**src/rtl/hazard_ctrl_if.sv**
```systemverilog
// Pipeline-side bundle for hazard_ctrl: stage inputs into the controller and
// the hold/flush/redirect controls back out to the pipeline.
interface hazard_ctrl_if #(parameter int PC_W = 32);
  logic [4:0]      id_rs1_addr_i;
  logic            id_rs1_rd_i;
  logic [4:0]      id_rs2_addr_i;
  logic            id_rs2_rd_i;
  logic            ex_load_i;
  logic [4:0]      ex_rd_addr_i;
  logic            ex_jump_i;
  logic [PC_W-1:0] ex_jump_addr_i;
  logic            mem_req_i;
  logic            mem_ready_i;
  logic            hold_pc_o;
  logic            hold_if_id_o;
  logic            hold_id_ex_o;
  logic            hold_ex_mem_o;
  logic            flush_if_id_o;
  logic            flush_id_ex_o;
  logic            jump_o;
  logic [PC_W-1:0] jump_addr_o;
  logic [1:0]      state_o;
  logic [31:0]     stall_cnt_o;

  modport master (
    output id_rs1_addr_i, id_rs1_rd_i, id_rs2_addr_i, id_rs2_rd_i,
           ex_load_i, ex_rd_addr_i, ex_jump_i, ex_jump_addr_i,
           mem_req_i, mem_ready_i,
    input  hold_pc_o, hold_if_id_o, hold_id_ex_o, hold_ex_mem_o,
           flush_if_id_o, flush_id_ex_o, jump_o, jump_addr_o,
           state_o, stall_cnt_o
  );

  modport slave (
    input  id_rs1_addr_i, id_rs1_rd_i, id_rs2_addr_i, id_rs2_rd_i,
           ex_load_i, ex_rd_addr_i, ex_jump_i, ex_jump_addr_i,
           mem_req_i, mem_ready_i,
    output hold_pc_o, hold_if_id_o, hold_id_ex_o, hold_ex_mem_o,
           flush_if_id_o, flush_id_ex_o, jump_o, jump_addr_o,
           state_o, stall_cnt_o
  );
endinterface

```
**src/rtl/hazard_ctrl.sv**
```systemverilog
// Pipeline hazard controller: data-bus wait > taken jump > load-use stall.
// Define HAZARD_PERF_CNT_EN to build the saturating stall-cycle counter.
module hazard_ctrl #(
  parameter int LU_CYCLES = 1,
  parameter int PC_W      = 32
) (
  input logic         clk,
  input logic         rst_n,
  hazard_ctrl_if.slave hz
);
  typedef enum logic [1:0] {RUN = 2'd0, LU = 2'd1, MEMW = 2'd2} state_t;

  localparam logic [2:0] LU_INIT = 3'(LU_CYCLES - 1);

  state_t     state;
  logic [2:0] lu_cnt;
  logic       mem_wait;
  logic       load_use;
  logic       lu_stall;

  assign mem_wait = hz.mem_req_i & ~hz.mem_ready_i;
  assign load_use = hz.ex_load_i && (hz.ex_rd_addr_i != 5'd0) &&
                    ((hz.id_rs1_rd_i && (hz.id_rs1_addr_i == hz.ex_rd_addr_i)) ||
                     (hz.id_rs2_rd_i && (hz.id_rs2_addr_i == hz.ex_rd_addr_i)));
  assign lu_stall = load_use || (state == LU);

  always_ff @(posedge clk or negedge rst_n) begin
    if (!rst_n) begin
      state  <= RUN;
      lu_cnt <= 3'd0;
    end else if (mem_wait) begin
      state  <= MEMW;
      lu_cnt <= 3'd0;
    end else if (hz.ex_jump_i) begin
      state  <= RUN;
      lu_cnt <= 3'd0;
    end else if (state == LU) begin
      // LU ignores a fresh load_use; RUN re-examines it after the sequence.
      if (lu_cnt == 3'd1) begin
        state  <= RUN;
        lu_cnt <= 3'd0;
      end else begin
        lu_cnt <= lu_cnt - 3'd1;
      end
    end else if (load_use && (LU_CYCLES > 1)) begin
      state  <= LU;
      lu_cnt <= LU_INIT;
    end else begin
      state  <= RUN;
      lu_cnt <= 3'd0;
    end
  end

  // Outputs are combinational; gating with rst_n silences them during reset.
  always_comb begin
    hz.hold_pc_o     = 1'b0;
    hz.hold_if_id_o  = 1'b0;
    hz.hold_id_ex_o  = 1'b0;
    hz.hold_ex_mem_o = 1'b0;
    hz.flush_if_id_o = 1'b0;
    hz.flush_id_ex_o = 1'b0;
    hz.jump_o        = 1'b0;
    hz.jump_addr_o   = '0;
    if (rst_n) begin
      if (mem_wait) begin
        hz.hold_pc_o     = 1'b1;
        hz.hold_if_id_o  = 1'b1;
        hz.hold_id_ex_o  = 1'b1;
        hz.hold_ex_mem_o = 1'b1;
      end else if (hz.ex_jump_i) begin
        hz.jump_o        = 1'b1;
        hz.jump_addr_o   = hz.ex_jump_addr_i;
        hz.flush_if_id_o = 1'b1;
        hz.flush_id_ex_o = 1'b1;
      end else if (lu_stall) begin
        hz.hold_pc_o     = 1'b1;
        hz.hold_if_id_o  = 1'b1;
        hz.flush_id_ex_o = 1'b1;
      end
    end
  end

  assign hz.state_o = state;

`ifdef HAZARD_PERF_CNT_EN
  logic [31:0] stall_cnt;

  always_ff @(posedge clk or negedge rst_n) begin
    if (!rst_n) begin
      stall_cnt <= 32'd0;
    end else if (hz.hold_pc_o && (stall_cnt != 32'hFFFF_FFFF)) begin
      stall_cnt <= stall_cnt + 32'd1;
    end
  end

  assign hz.stall_cnt_o = stall_cnt;
`else
  assign hz.stall_cnt_o = 32'd0;
`endif
endmodule

```
**src/flat_wrapper.sv**
```systemverilog
// flat-port wrapper written by rule: the top's interface ports become plain ports
module hazard_ctrl_flat 
#(
  parameter int LU_CYCLES = 1,
  parameter int PC_W      = 32
)
  (clk, rst_n, hz_id_rs1_addr_i, hz_id_rs1_rd_i, hz_id_rs2_addr_i, hz_id_rs2_rd_i, hz_ex_load_i, hz_ex_rd_addr_i, hz_ex_jump_i, hz_ex_jump_addr_i, hz_mem_req_i, hz_mem_ready_i, hz_hold_pc_o, hz_hold_if_id_o, hz_hold_id_ex_o, hz_hold_ex_mem_o, hz_flush_if_id_o, hz_flush_id_ex_o, hz_jump_o, hz_jump_addr_o, hz_state_o, hz_stall_cnt_o);
  hazard_ctrl_if #(.PC_W(PC_W)) hz_i ();
  input logic clk;
  input logic rst_n;
  input wire logic [$bits(hz_i.id_rs1_addr_i)-1:0] hz_id_rs1_addr_i;
  input wire logic [$bits(hz_i.id_rs1_rd_i)-1:0] hz_id_rs1_rd_i;
  input wire logic [$bits(hz_i.id_rs2_addr_i)-1:0] hz_id_rs2_addr_i;
  input wire logic [$bits(hz_i.id_rs2_rd_i)-1:0] hz_id_rs2_rd_i;
  input wire logic [$bits(hz_i.ex_load_i)-1:0] hz_ex_load_i;
  input wire logic [$bits(hz_i.ex_rd_addr_i)-1:0] hz_ex_rd_addr_i;
  input wire logic [$bits(hz_i.ex_jump_i)-1:0] hz_ex_jump_i;
  input wire logic [$bits(hz_i.ex_jump_addr_i)-1:0] hz_ex_jump_addr_i;
  input wire logic [$bits(hz_i.mem_req_i)-1:0] hz_mem_req_i;
  input wire logic [$bits(hz_i.mem_ready_i)-1:0] hz_mem_ready_i;
  output wire logic [$bits(hz_i.hold_pc_o)-1:0] hz_hold_pc_o;
  output wire logic [$bits(hz_i.hold_if_id_o)-1:0] hz_hold_if_id_o;
  output wire logic [$bits(hz_i.hold_id_ex_o)-1:0] hz_hold_id_ex_o;
  output wire logic [$bits(hz_i.hold_ex_mem_o)-1:0] hz_hold_ex_mem_o;
  output wire logic [$bits(hz_i.flush_if_id_o)-1:0] hz_flush_if_id_o;
  output wire logic [$bits(hz_i.flush_id_ex_o)-1:0] hz_flush_id_ex_o;
  output wire logic [$bits(hz_i.jump_o)-1:0] hz_jump_o;
  output wire logic [$bits(hz_i.jump_addr_o)-1:0] hz_jump_addr_o;
  output wire logic [$bits(hz_i.state_o)-1:0] hz_state_o;
  output wire logic [$bits(hz_i.stall_cnt_o)-1:0] hz_stall_cnt_o;
  assign hz_i.id_rs1_addr_i = hz_id_rs1_addr_i;
  assign hz_i.id_rs1_rd_i = hz_id_rs1_rd_i;
  assign hz_i.id_rs2_addr_i = hz_id_rs2_addr_i;
  assign hz_i.id_rs2_rd_i = hz_id_rs2_rd_i;
  assign hz_i.ex_load_i = hz_ex_load_i;
  assign hz_i.ex_rd_addr_i = hz_ex_rd_addr_i;
  assign hz_i.ex_jump_i = hz_ex_jump_i;
  assign hz_i.ex_jump_addr_i = hz_ex_jump_addr_i;
  assign hz_i.mem_req_i = hz_mem_req_i;
  assign hz_i.mem_ready_i = hz_mem_ready_i;
  assign hz_hold_pc_o = hz_i.hold_pc_o;
  assign hz_hold_if_id_o = hz_i.hold_if_id_o;
  assign hz_hold_id_ex_o = hz_i.hold_id_ex_o;
  assign hz_hold_ex_mem_o = hz_i.hold_ex_mem_o;
  assign hz_flush_if_id_o = hz_i.flush_if_id_o;
  assign hz_flush_id_ex_o = hz_i.flush_id_ex_o;
  assign hz_jump_o = hz_i.jump_o;
  assign hz_jump_addr_o = hz_i.jump_addr_o;
  assign hz_state_o = hz_i.state_o;
  assign hz_stall_cnt_o = hz_i.stall_cnt_o;
  hazard_ctrl #(.LU_CYCLES(LU_CYCLES), .PC_W(PC_W)) u_core (.clk(clk), .rst_n(rst_n), .hz(hz_i));
endmodule
```
**config.mk**
```make
export PLATFORM = ihp-sg13g2
export DESIGN_NAME = hazard_ctrl_flat
export DESIGN_NICKNAME = d
export VERILOG_FILES = /design/src/rtl/hazard_ctrl_if.sv /design/src/rtl/hazard_ctrl.sv /design/src/flat_wrapper.sv
export SDC_FILE = /design/constraint.sdc
export NUM_CORES = 1
export LEC_CHECK = 0
export BUFFER_PORTS_ARGS = -buffer_cell sg13g2_buf_2
export CORE_AREA = 18 18 81 84
export CTS_BUF_LIST = sg13g2_buf_4 sg13g2_buf_8
export DETAILED_ROUTE_END_ITERATION = 12
export DIE_AREA = 0 0 99 102
export PLACE_DENSITY = 0.76
export SYNTH_ARGS = -nofsm -noshare
export SYNTH_HDL_FRONTEND = slang
export SYNTH_SLANG_ARGS = --single-unit
```
**constraint.sdc**
```tcl
create_clock -name clk -period 0.8 [get_ports clk]
set_input_delay 0.04 -clock clk [delete_from_list [all_inputs] [get_ports clk]]
set_output_delay 0.04 -clock clk [all_outputs]
set_load 0.005 [all_outputs]
```
==> metrics.txt, run 1 <==
# TYPE chip_impl_metric gauge
chip_impl_info{name="outcome",value="completed"} 1
chip_impl_metric{name="taps",unit=""} 0
chip_impl_metric{name="grt_first_pass_wirelength",unit="mm"} 6.26
chip_impl_metric{name="setup_viol_count_final",unit=""} 0
chip_impl_metric{name="ctsResizeCount",unit=""} 0
chip_impl_metric{name="die_height",unit="um"} 102
chip_impl_metric{name="syn_area_per_cell",unit="um^2"} 10.1
chip_impl_metric{name="drt_first_iter_violations",unit=""} 20
chip_impl_metric{name="grt_pass1_vias",unit=""} 829
chip_impl_metric{name="seq_pwr",unit="mW"} 0.0710
chip_impl_metric{name="drt_wl_total",unit="mm"} 4.60
chip_impl_info{name="cp_slowest_cell",value="nor4_2"} 1
chip_impl_info{name="critical_path.top_delay_family",value="compound AO/OA/AOI/OAI gates"} 1
chip_impl_metric{name="max-vdd-ir-drop",unit="uV"} 1360
chip_impl_metric{name="path_max_fanout",unit=""} 3
chip_impl_metric{name="initial_standard_cell_utilization_of_the_core",unit=""} 0.260
chip_impl_metric{name="detailroute.via_count",unit=""} 720
chip_impl_metric{name="min_period",unit="ns"} 0.756
chip_impl_metric{name="flip_flop_count_of_the_largest_register_after_layout",unit=""} 1
chip_impl_metric{name="synth.yosys.warnings",unit=""} 1
chip_impl_metric{name="globalRouteOverflowTotal",unit=""} 0
chip_impl_metric{name="comb-power",unit="mW"} 0.282
chip_impl_metric{name="static-leakage-power",unit="nW"} 143
chip_impl_info{name="holdCritPathClass",value="in -> async"} 1
chip_impl_metric{name="std_cell_rows",unit=""} 17
chip_impl_metric{name="setup-tns-final",unit="ns"} 0
chip_impl_metric{name="vias_per_cell",unit=""} 3.67
chip_impl_metric{name="relSlewSlack",unit=""} 0.952
chip_impl_info{name="path_common_cell",value="buf_2"} 1
chip_impl_metric{name="post_drt_wl_per_cell",unit="um"} 23.5
chip_impl_info{name="endpoint_kind",value="output port"} 1
chip_impl_metric{name="antenna_cells",unit=""} 0
chip_impl_metric{name="drt_first_pass_iters",unit=""} 2
chip_impl_metric{name="critPathRequiredTime",unit="ns"} 0.76
chip_impl_metric{name="max_stage_delay",unit="ns"} 0.14
chip_impl_info{name="crit_chain",value="buf_2 > xor2_1 > nor4_2 > a22oi_1 > o21ai_1 > buf_2"} 1
chip_impl_metric{name="post_cts_hold_buffer_count",unit=""} 0
chip_impl_metric{name="largest_net_degree_at_the_start_of_global_routing",unit=""} 9
chip_impl_metric{name="cp.buffers_inverters",unit=""} 2
chip_impl_metric{name="synth.distinct_cells",unit=""} 17
chip_impl_metric{name="post-route-period-util",unit=""} 0.945
chip_impl_metric{name="layout-drive-gt1-share",unit=""} 0.510
chip_impl_info{name="worst_setup_path_start_kind",value="input port"} 1
chip_impl_metric{name="power_density",unit="mW/mm^2"} 189
chip_impl_metric{name="worst-endpoint-arrival",unit="ns"} 0.72
chip_impl_metric{name="die_width",unit="um"} 99
chip_impl_metric{name="cell_int_power",unit="mW"} 0.236
chip_impl_metric{name="synthesis.area",unit="mm^2"} 0.00104
chip_impl_info{name="top_power_group",value="combinational logic"} 1
chip_impl_metric{name="netSwitchingPower",unit="mW"} 0.117
chip_impl_metric{name="floorplan.die_area",unit="mm^2"} 0.0101
chip_impl_metric{name="worst-slew-pin-transition",unit="ns"} 0.121
chip_impl_info{name="grt_setup_unrepaired",value="yes"} 1
chip_impl_metric{name="drc",unit=""} 0
chip_impl_metric{name="buffer_ports.inserted",unit=""} 94
chip_impl_metric{name="cap_violations",unit=""} 0
chip_impl_metric{name="timing.fmax",unit="MHz"} 1320
chip_impl_info{name="critPathKind",value="in -> out"} 1
chip_impl_metric{name="globalplace.congestion",unit=""} 0.577
chip_impl_metric{name="timing_hold_violations_final",unit=""} 0
chip_impl_metric{name="utilization",unit=""} 0.467
chip_impl_metric{name="seq_power_share",unit=""} 0.201
chip_impl_metric{name="antenna_left",unit=""} 0
chip_impl_metric{name="number_of_antenna_violations_at_the_first_check_in_global_routing",unit=""} 0
chip_impl_metric{name="path_clk_slew",unit="ns"} 0
chip_impl_metric{name="finalMaxSlewViolations",unit=""} 0
chip_impl_metric{name="drv_fanout",unit=""} 0
chip_impl_metric{name="top_level_ports",unit=""} 128
chip_impl_metric{name="comb_power_share",unit=""} 0.799
chip_impl_metric{name="dp_hpwl",unit="mm"} 4.33
chip_impl_metric{name="core_area",unit="mm^2"} 0.00401
chip_impl_metric{name="synthesis.instances",unit=""} 103
chip_impl_metric{name="layout-area-overhead-vs-synth",unit="%"} 79.6
chip_impl_metric{name="nets",unit=""} 253
chip_impl_metric{name="switching_share",unit=""} 0.331
chip_impl_metric{name="cts_setup_buffers",unit=""} 0
chip_impl_metric{name="synth.yosys.seq_area_share",unit=""} 0.0470
chip_impl_metric{name="ys_seq_elements",unit=""} 1
chip_impl_metric{name="grt.total_usage",unit=""} 0.0566
## cells by family after synthesis
kind of cell    synth area share
flops                     0.0470
compound gates            0.0366
simple gates               0.413
xor+xnor                   0.139
other cells              0.00697
buf+inv                    0.357
## metrics by stage
stage / std cells / area [um^2] / setup slack (ns) / total power, mW / hold WS [ns]
after floorplan: 135 / 1270 / 0.161 / 0.223 / 0.137
after global placement: 196 / 1820 / 0.0460 / 0.331 / 0.227
after detailed placement: 196 / 1820 / 0.0279 / 0.333 / 0.229
after CTS: 196 / 1820 / 0.0277 / 0.334 / 0.229
after global routing: 196 / 1870 / -0.0233 / 0.383 / 0.235
final: 196 / 1870 / 0.0442 / 0.353 / 0.227
## placed cells by master, fill, tap and decap left out
cell	n
inv_1	3
buf_8	3
o21ai_1	3
nor4_2	2
xnor2_1	2
and2_1	34
or2_1	1
buf_2	94
tielo	33
nand2_1	2
buf_1	4
xor2_1	8
or4_1	1
a22oi_1	1
and3_2	1
dfrbpq_1	1
nand2b_1	2
nor2b_1	1
## synth_stat cells
cell type / count / area (um^2)
tielo: 1 / 7.26
buf_8: 4 / 94.3
nand2_1: 2 / 14.5
and3_1: 1 / 12.7
buf_1: 36 / 261
nor2b_1: 1 / 9.07
and2_1: 34 / 308
inv_1: 3 / 16.3
or4_1: 1 / 14.5
nand2b_1: 2 / 18.1
xor2_1: 8 / 116
o21ai_1: 3 / 27.2
or2_1: 1 / 9.07
dfrbpq_1: 1 / 49.0
a22oi_1: 1 / 10.8
nor4_2: 2 / 43.5
xnor2_1: 2 / 29.0
## power by group through the flow
stage	Combinational (mW)	Sequential (mW)	Clock, mW
3_3_place_gp	0.260	0.0710	0
2_1_floorplan	0.152	0.0711	0
5_1_grt	0.312	0.0711	0
4_1_cts	0.263	0.0710	0
3_5_place_dp	0.262	0.0710	0
## metal layers
metal	wire length, um	global-route usage	vias to the layer above
Metal1	-	-	433
Metal2	2350	0.133	285
Metal3	2230	0.0966	2
Metal4	18	0	0
Metal5	0	0	-
## path summary, 6_finish.rpt
| path | from | end | depth (start not counted) |
|---|---|---|---|
| max | hz_ex_rd_addr_i[1] | hz_hold_if_id_o | 6 |
| min | rst_n | u_core.hz.state_o[1] | 1 |
| max in group asynchronous | rst_n | u_core.hz.state_o[1] | 1 |
| min in group clk | u_core.hz.state_o[1] | hz_state_o[1] | 1 |
## area by class of cell
cell class                 instances  area, um^2
fill                             272        2140
inverter                           3        16.3
tie                               33         240
multi-input combinational         58         613
sequential                         1        49.0
timing repair buffer             101         953
Power figures use the tool's default switching activity.
==> inputs of run 2 (changes only) <==
--- a/config.mk
+++ b/config.mk
@@ -6,10 +6,11 @@
 export NUM_CORES = 1
 export LEC_CHECK = 0
 export BUFFER_PORTS_ARGS = -buffer_cell sg13g2_buf_2
-export CORE_AREA = 18 18 81 84
+export CORE_AREA = 17 17 80 83
 export CTS_BUF_LIST = sg13g2_buf_4 sg13g2_buf_8
 export DETAILED_ROUTE_END_ITERATION = 12
-export DIE_AREA = 0 0 99 102
+export DIE_AREA = 0 0 97 100
+export MAX_ROUTING_LAYER = Metal4
 export PLACE_DENSITY = 0.76
 export SYNTH_ARGS = -nofsm -noshare
 export SYNTH_HDL_FRONTEND = slang
==> run 2 against run 1 <==
Compared with the run above: critical path depth stayed put; cell count unchanged; first-iteration DRC count rose to 2.8 times the previous value; sequential share of layout area shrank 0.064 points; sequential cell count unchanged; die area fell by 3.9%; design area is 2.5% higher; via count is 2.8% lower; core utilization is 4.2 points higher; critical endpoint unchanged; largest cell class unchanged; largest power group unchanged.
==> metrics.txt, run 2 (synthesized netlist as in run 1, its figures left out) <==
# TYPE chip_impl_metric gauge
chip_impl_metric{name="antenna_cells",unit=""} 0
chip_impl_metric{name="die_width",unit="um"} 97
chip_impl_metric{name="drt_wl_total",unit="mm"} 4.60
chip_impl_metric{name="post_drt_wl_per_cell",unit="um"} 23.5
chip_impl_metric{name="critPathRequiredTime",unit="ns"} 0.76
chip_impl_info{name="top_power_group",value="combinational logic"} 1
chip_impl_metric{name="path_max_fanout",unit=""} 3
chip_impl_metric{name="netSwitchingPower",unit="mW"} 0.117
chip_impl_metric{name="number_of_cells_in_the_finished_layout_apart_from_fillers",unit=""} 196
chip_impl_info{name="layout.cells.most_common_list",value="90 x buf_2, 34 x and2_1, 33 x tielo"} 1
chip_impl_metric{name="globalplace.congestion",unit=""} 0.731
chip_impl_metric{name="top_level_ports",unit=""} 128
chip_impl_metric{name="total_power",unit="mW"} 0.363
chip_impl_info{name="endpoint_kind",value="output port"} 1
chip_impl_metric{name="nets",unit=""} 253
chip_impl_info{name="critPathKind",value="in -> out"} 1
chip_impl_metric{name="layout-area-overhead-vs-synth",unit="%"} 84.1
chip_impl_metric{name="layout-drive-gt1-share",unit=""} 0.495
chip_impl_metric{name="max_stage_delay",unit="ns"} 0.21
chip_impl_metric{name="post-route-period-util",unit=""} 0.920
chip_impl_metric{name="cts_setup_buffers",unit=""} 0
chip_impl_metric{name="utilization",unit=""} 0.508
chip_impl_info{name="critical_path.top_delay_family",value="simple AND/OR/NAND/NOR gates"} 1
chip_impl_info{name="worst_setup_path_start_kind",value="input port"} 1
chip_impl_metric{name="max-vdd-ir-drop",unit="uV"} 1490
chip_impl_metric{name="vias_per_cell",unit=""} 3.57
chip_impl_metric{name="setup_viol_count_final",unit=""} 0
chip_impl_metric{name="number_of_antenna_violations_at_the_first_check_in_global_routing",unit=""} 0
chip_impl_metric{name="grt_pass1_vias",unit=""} 813
chip_impl_info{name="holdCritPathClass",value="in -> async"} 1
chip_impl_info{name="crit_chain",value="buf_2 > or4_1 > o21ai_1 > nand2b_1 > o21ai_1 > buf_2"} 1
chip_impl_metric{name="timing_hold_violations_final",unit=""} 0
chip_impl_metric{name="detailroute.via_count",unit=""} 700
chip_impl_metric{name="seq_pwr",unit="mW"} 0.0709
chip_impl_metric{name="fin_area",unit="mm^2"} 0.00192
chip_impl_metric{name="dp_hpwl",unit="mm"} 4.20
chip_impl_info{name="outcome",value="completed"} 1
chip_impl_metric{name="cell_int_power",unit="mW"} 0.246
chip_impl_metric{name="relSlewSlack",unit=""} 0.953
chip_impl_info{name="layout.cells.most_common",value="buf_2"} 1
chip_impl_info{name="grt_setup_unrepaired",value="yes"} 1
chip_impl_metric{name="taps",unit=""} 0
chip_impl_metric{name="post_dp_cell_area",unit="mm^2"} 0.00182
chip_impl_metric{name="hold_slack",unit="ns"} 0.228
chip_impl_metric{name="floorplan.die_area",unit="mm^2"} 0.00970
chip_impl_metric{name="min_period",unit="ns"} 0.736
chip_impl_metric{name="drv_fanout",unit=""} 0
chip_impl_metric{name="antenna_left",unit=""} 0
chip_impl_metric{name="globalRouteOverflowTotal",unit=""} 0
chip_impl_metric{name="static-leakage-power",unit="nW"} 127
chip_impl_metric{name="ctsResizeCount",unit=""} 0
chip_impl_metric{name="worst-slew-pin-transition",unit="ns"} 0.119
chip_impl_metric{name="initial_standard_cell_utilization_of_the_core",unit=""} 0.276
chip_impl_metric{name="seq_power_share",unit=""} 0.195
chip_impl_metric{name="buffer_ports.inserted",unit=""} 94
chip_impl_metric{name="layout.filler_cells",unit=""} 260
chip_impl_metric{name="comb-power",unit="mW"} 0.292
chip_impl_metric{name="power_density",unit="mW/mm^2"} 189
chip_impl_metric{name="path_clk_slew",unit="ns"} 0
chip_impl_metric{name="cp.buffers_inverters",unit=""} 2
chip_impl_metric{name="timing.fmax",unit="MHz"} 1360
chip_impl_metric{name="std_cell_rows",unit=""} 16
chip_impl_metric{name="core_area",unit="mm^2"} 0.00377
chip_impl_metric{name="flip_flop_count_of_the_largest_register_after_layout",unit=""} 1
chip_impl_metric{name="finalMaxSlewViolations",unit=""} 0
chip_impl_info{name="startpoint",value="hz_ex_rd_addr_i[1]"} 1
chip_impl_metric{name="drt_first_pass_iters",unit=""} 3
chip_impl_metric{name="switching_share",unit=""} 0.323
chip_impl_metric{name="grt.total_usage",unit=""} 0.0842
chip_impl_metric{name="comb_power_share",unit=""} 0.804
chip_impl_metric{name="cap_violations",unit=""} 0
chip_impl_metric{name="drc",unit=""} 0
chip_impl_metric{name="drt_first_iter_violations",unit=""} 55
chip_impl_metric{name="dpl.cell_count",unit=""} 196
chip_impl_metric{name="post_cts_hold_buffer_count",unit=""} 0
chip_impl_info{name="cp_slowest_cell",value="or4_1"} 1
chip_impl_metric{name="die_height",unit="um"} 100
chip_impl_metric{name="largest_net_degree_at_the_start_of_global_routing",unit=""} 9
chip_impl_metric{name="grt_first_pass_wirelength",unit="mm"} 6.22
chip_impl_metric{name="worst-endpoint-arrival",unit="ns"} 0.70
-- run 2: per-stage QoR --
stage | TNS (ns) | setup WS, ns
floorplan | 0 | 0.161
global placement | 0 | 0.0462
detailed placement | 0 | 0.0302
CTS | 0 | 0.0300
global route | -0.0730 | -0.0113
finish | 0 | 0.0637
-- run 2: power groups by stage --
stage	clock network (mW)	registers, mW	logic (mW)
floorplan	0	0.0711	0.152
global placement	0	0.0709	0.258
detailed placement	0	0.0709	0.261
CTS	0	0.0709	0.262
global route	0	0.0710	0.322
-- run 2: worst paths after layout --
check	endpoint	slack, ns	cells past startpoint
max in group asynchronous	u_core.hz.state_o[1]	0.55	1
min in group clk	hz_state_o[1]	0.26	1
hold / removal	u_core.hz.state_o[1]	0.23	1
setup / recovery	hz_hold_if_id_o	0.06	6
-- run 2: metal layers --
layer,routed length [um],up-vias,global-route usage,part of all wire
Metal2,2340,269,0.139,0.51
Metal4,0,0,0,0
Metal1,-,431,-,-
Metal3,2260,0,0.106,0.49
Metal5,0,-,-,0
-- run 2: final cells by class --
cell class,count,area [um^2],share of cell area
Multi-Input combinational cell,58,613,0.320
Sequential cell,1,49.0,0.0255
Tie cell,33,240,0.125
Inverter,3,16.3,0.00851
Timing Repair Buffer,101,1000,0.521
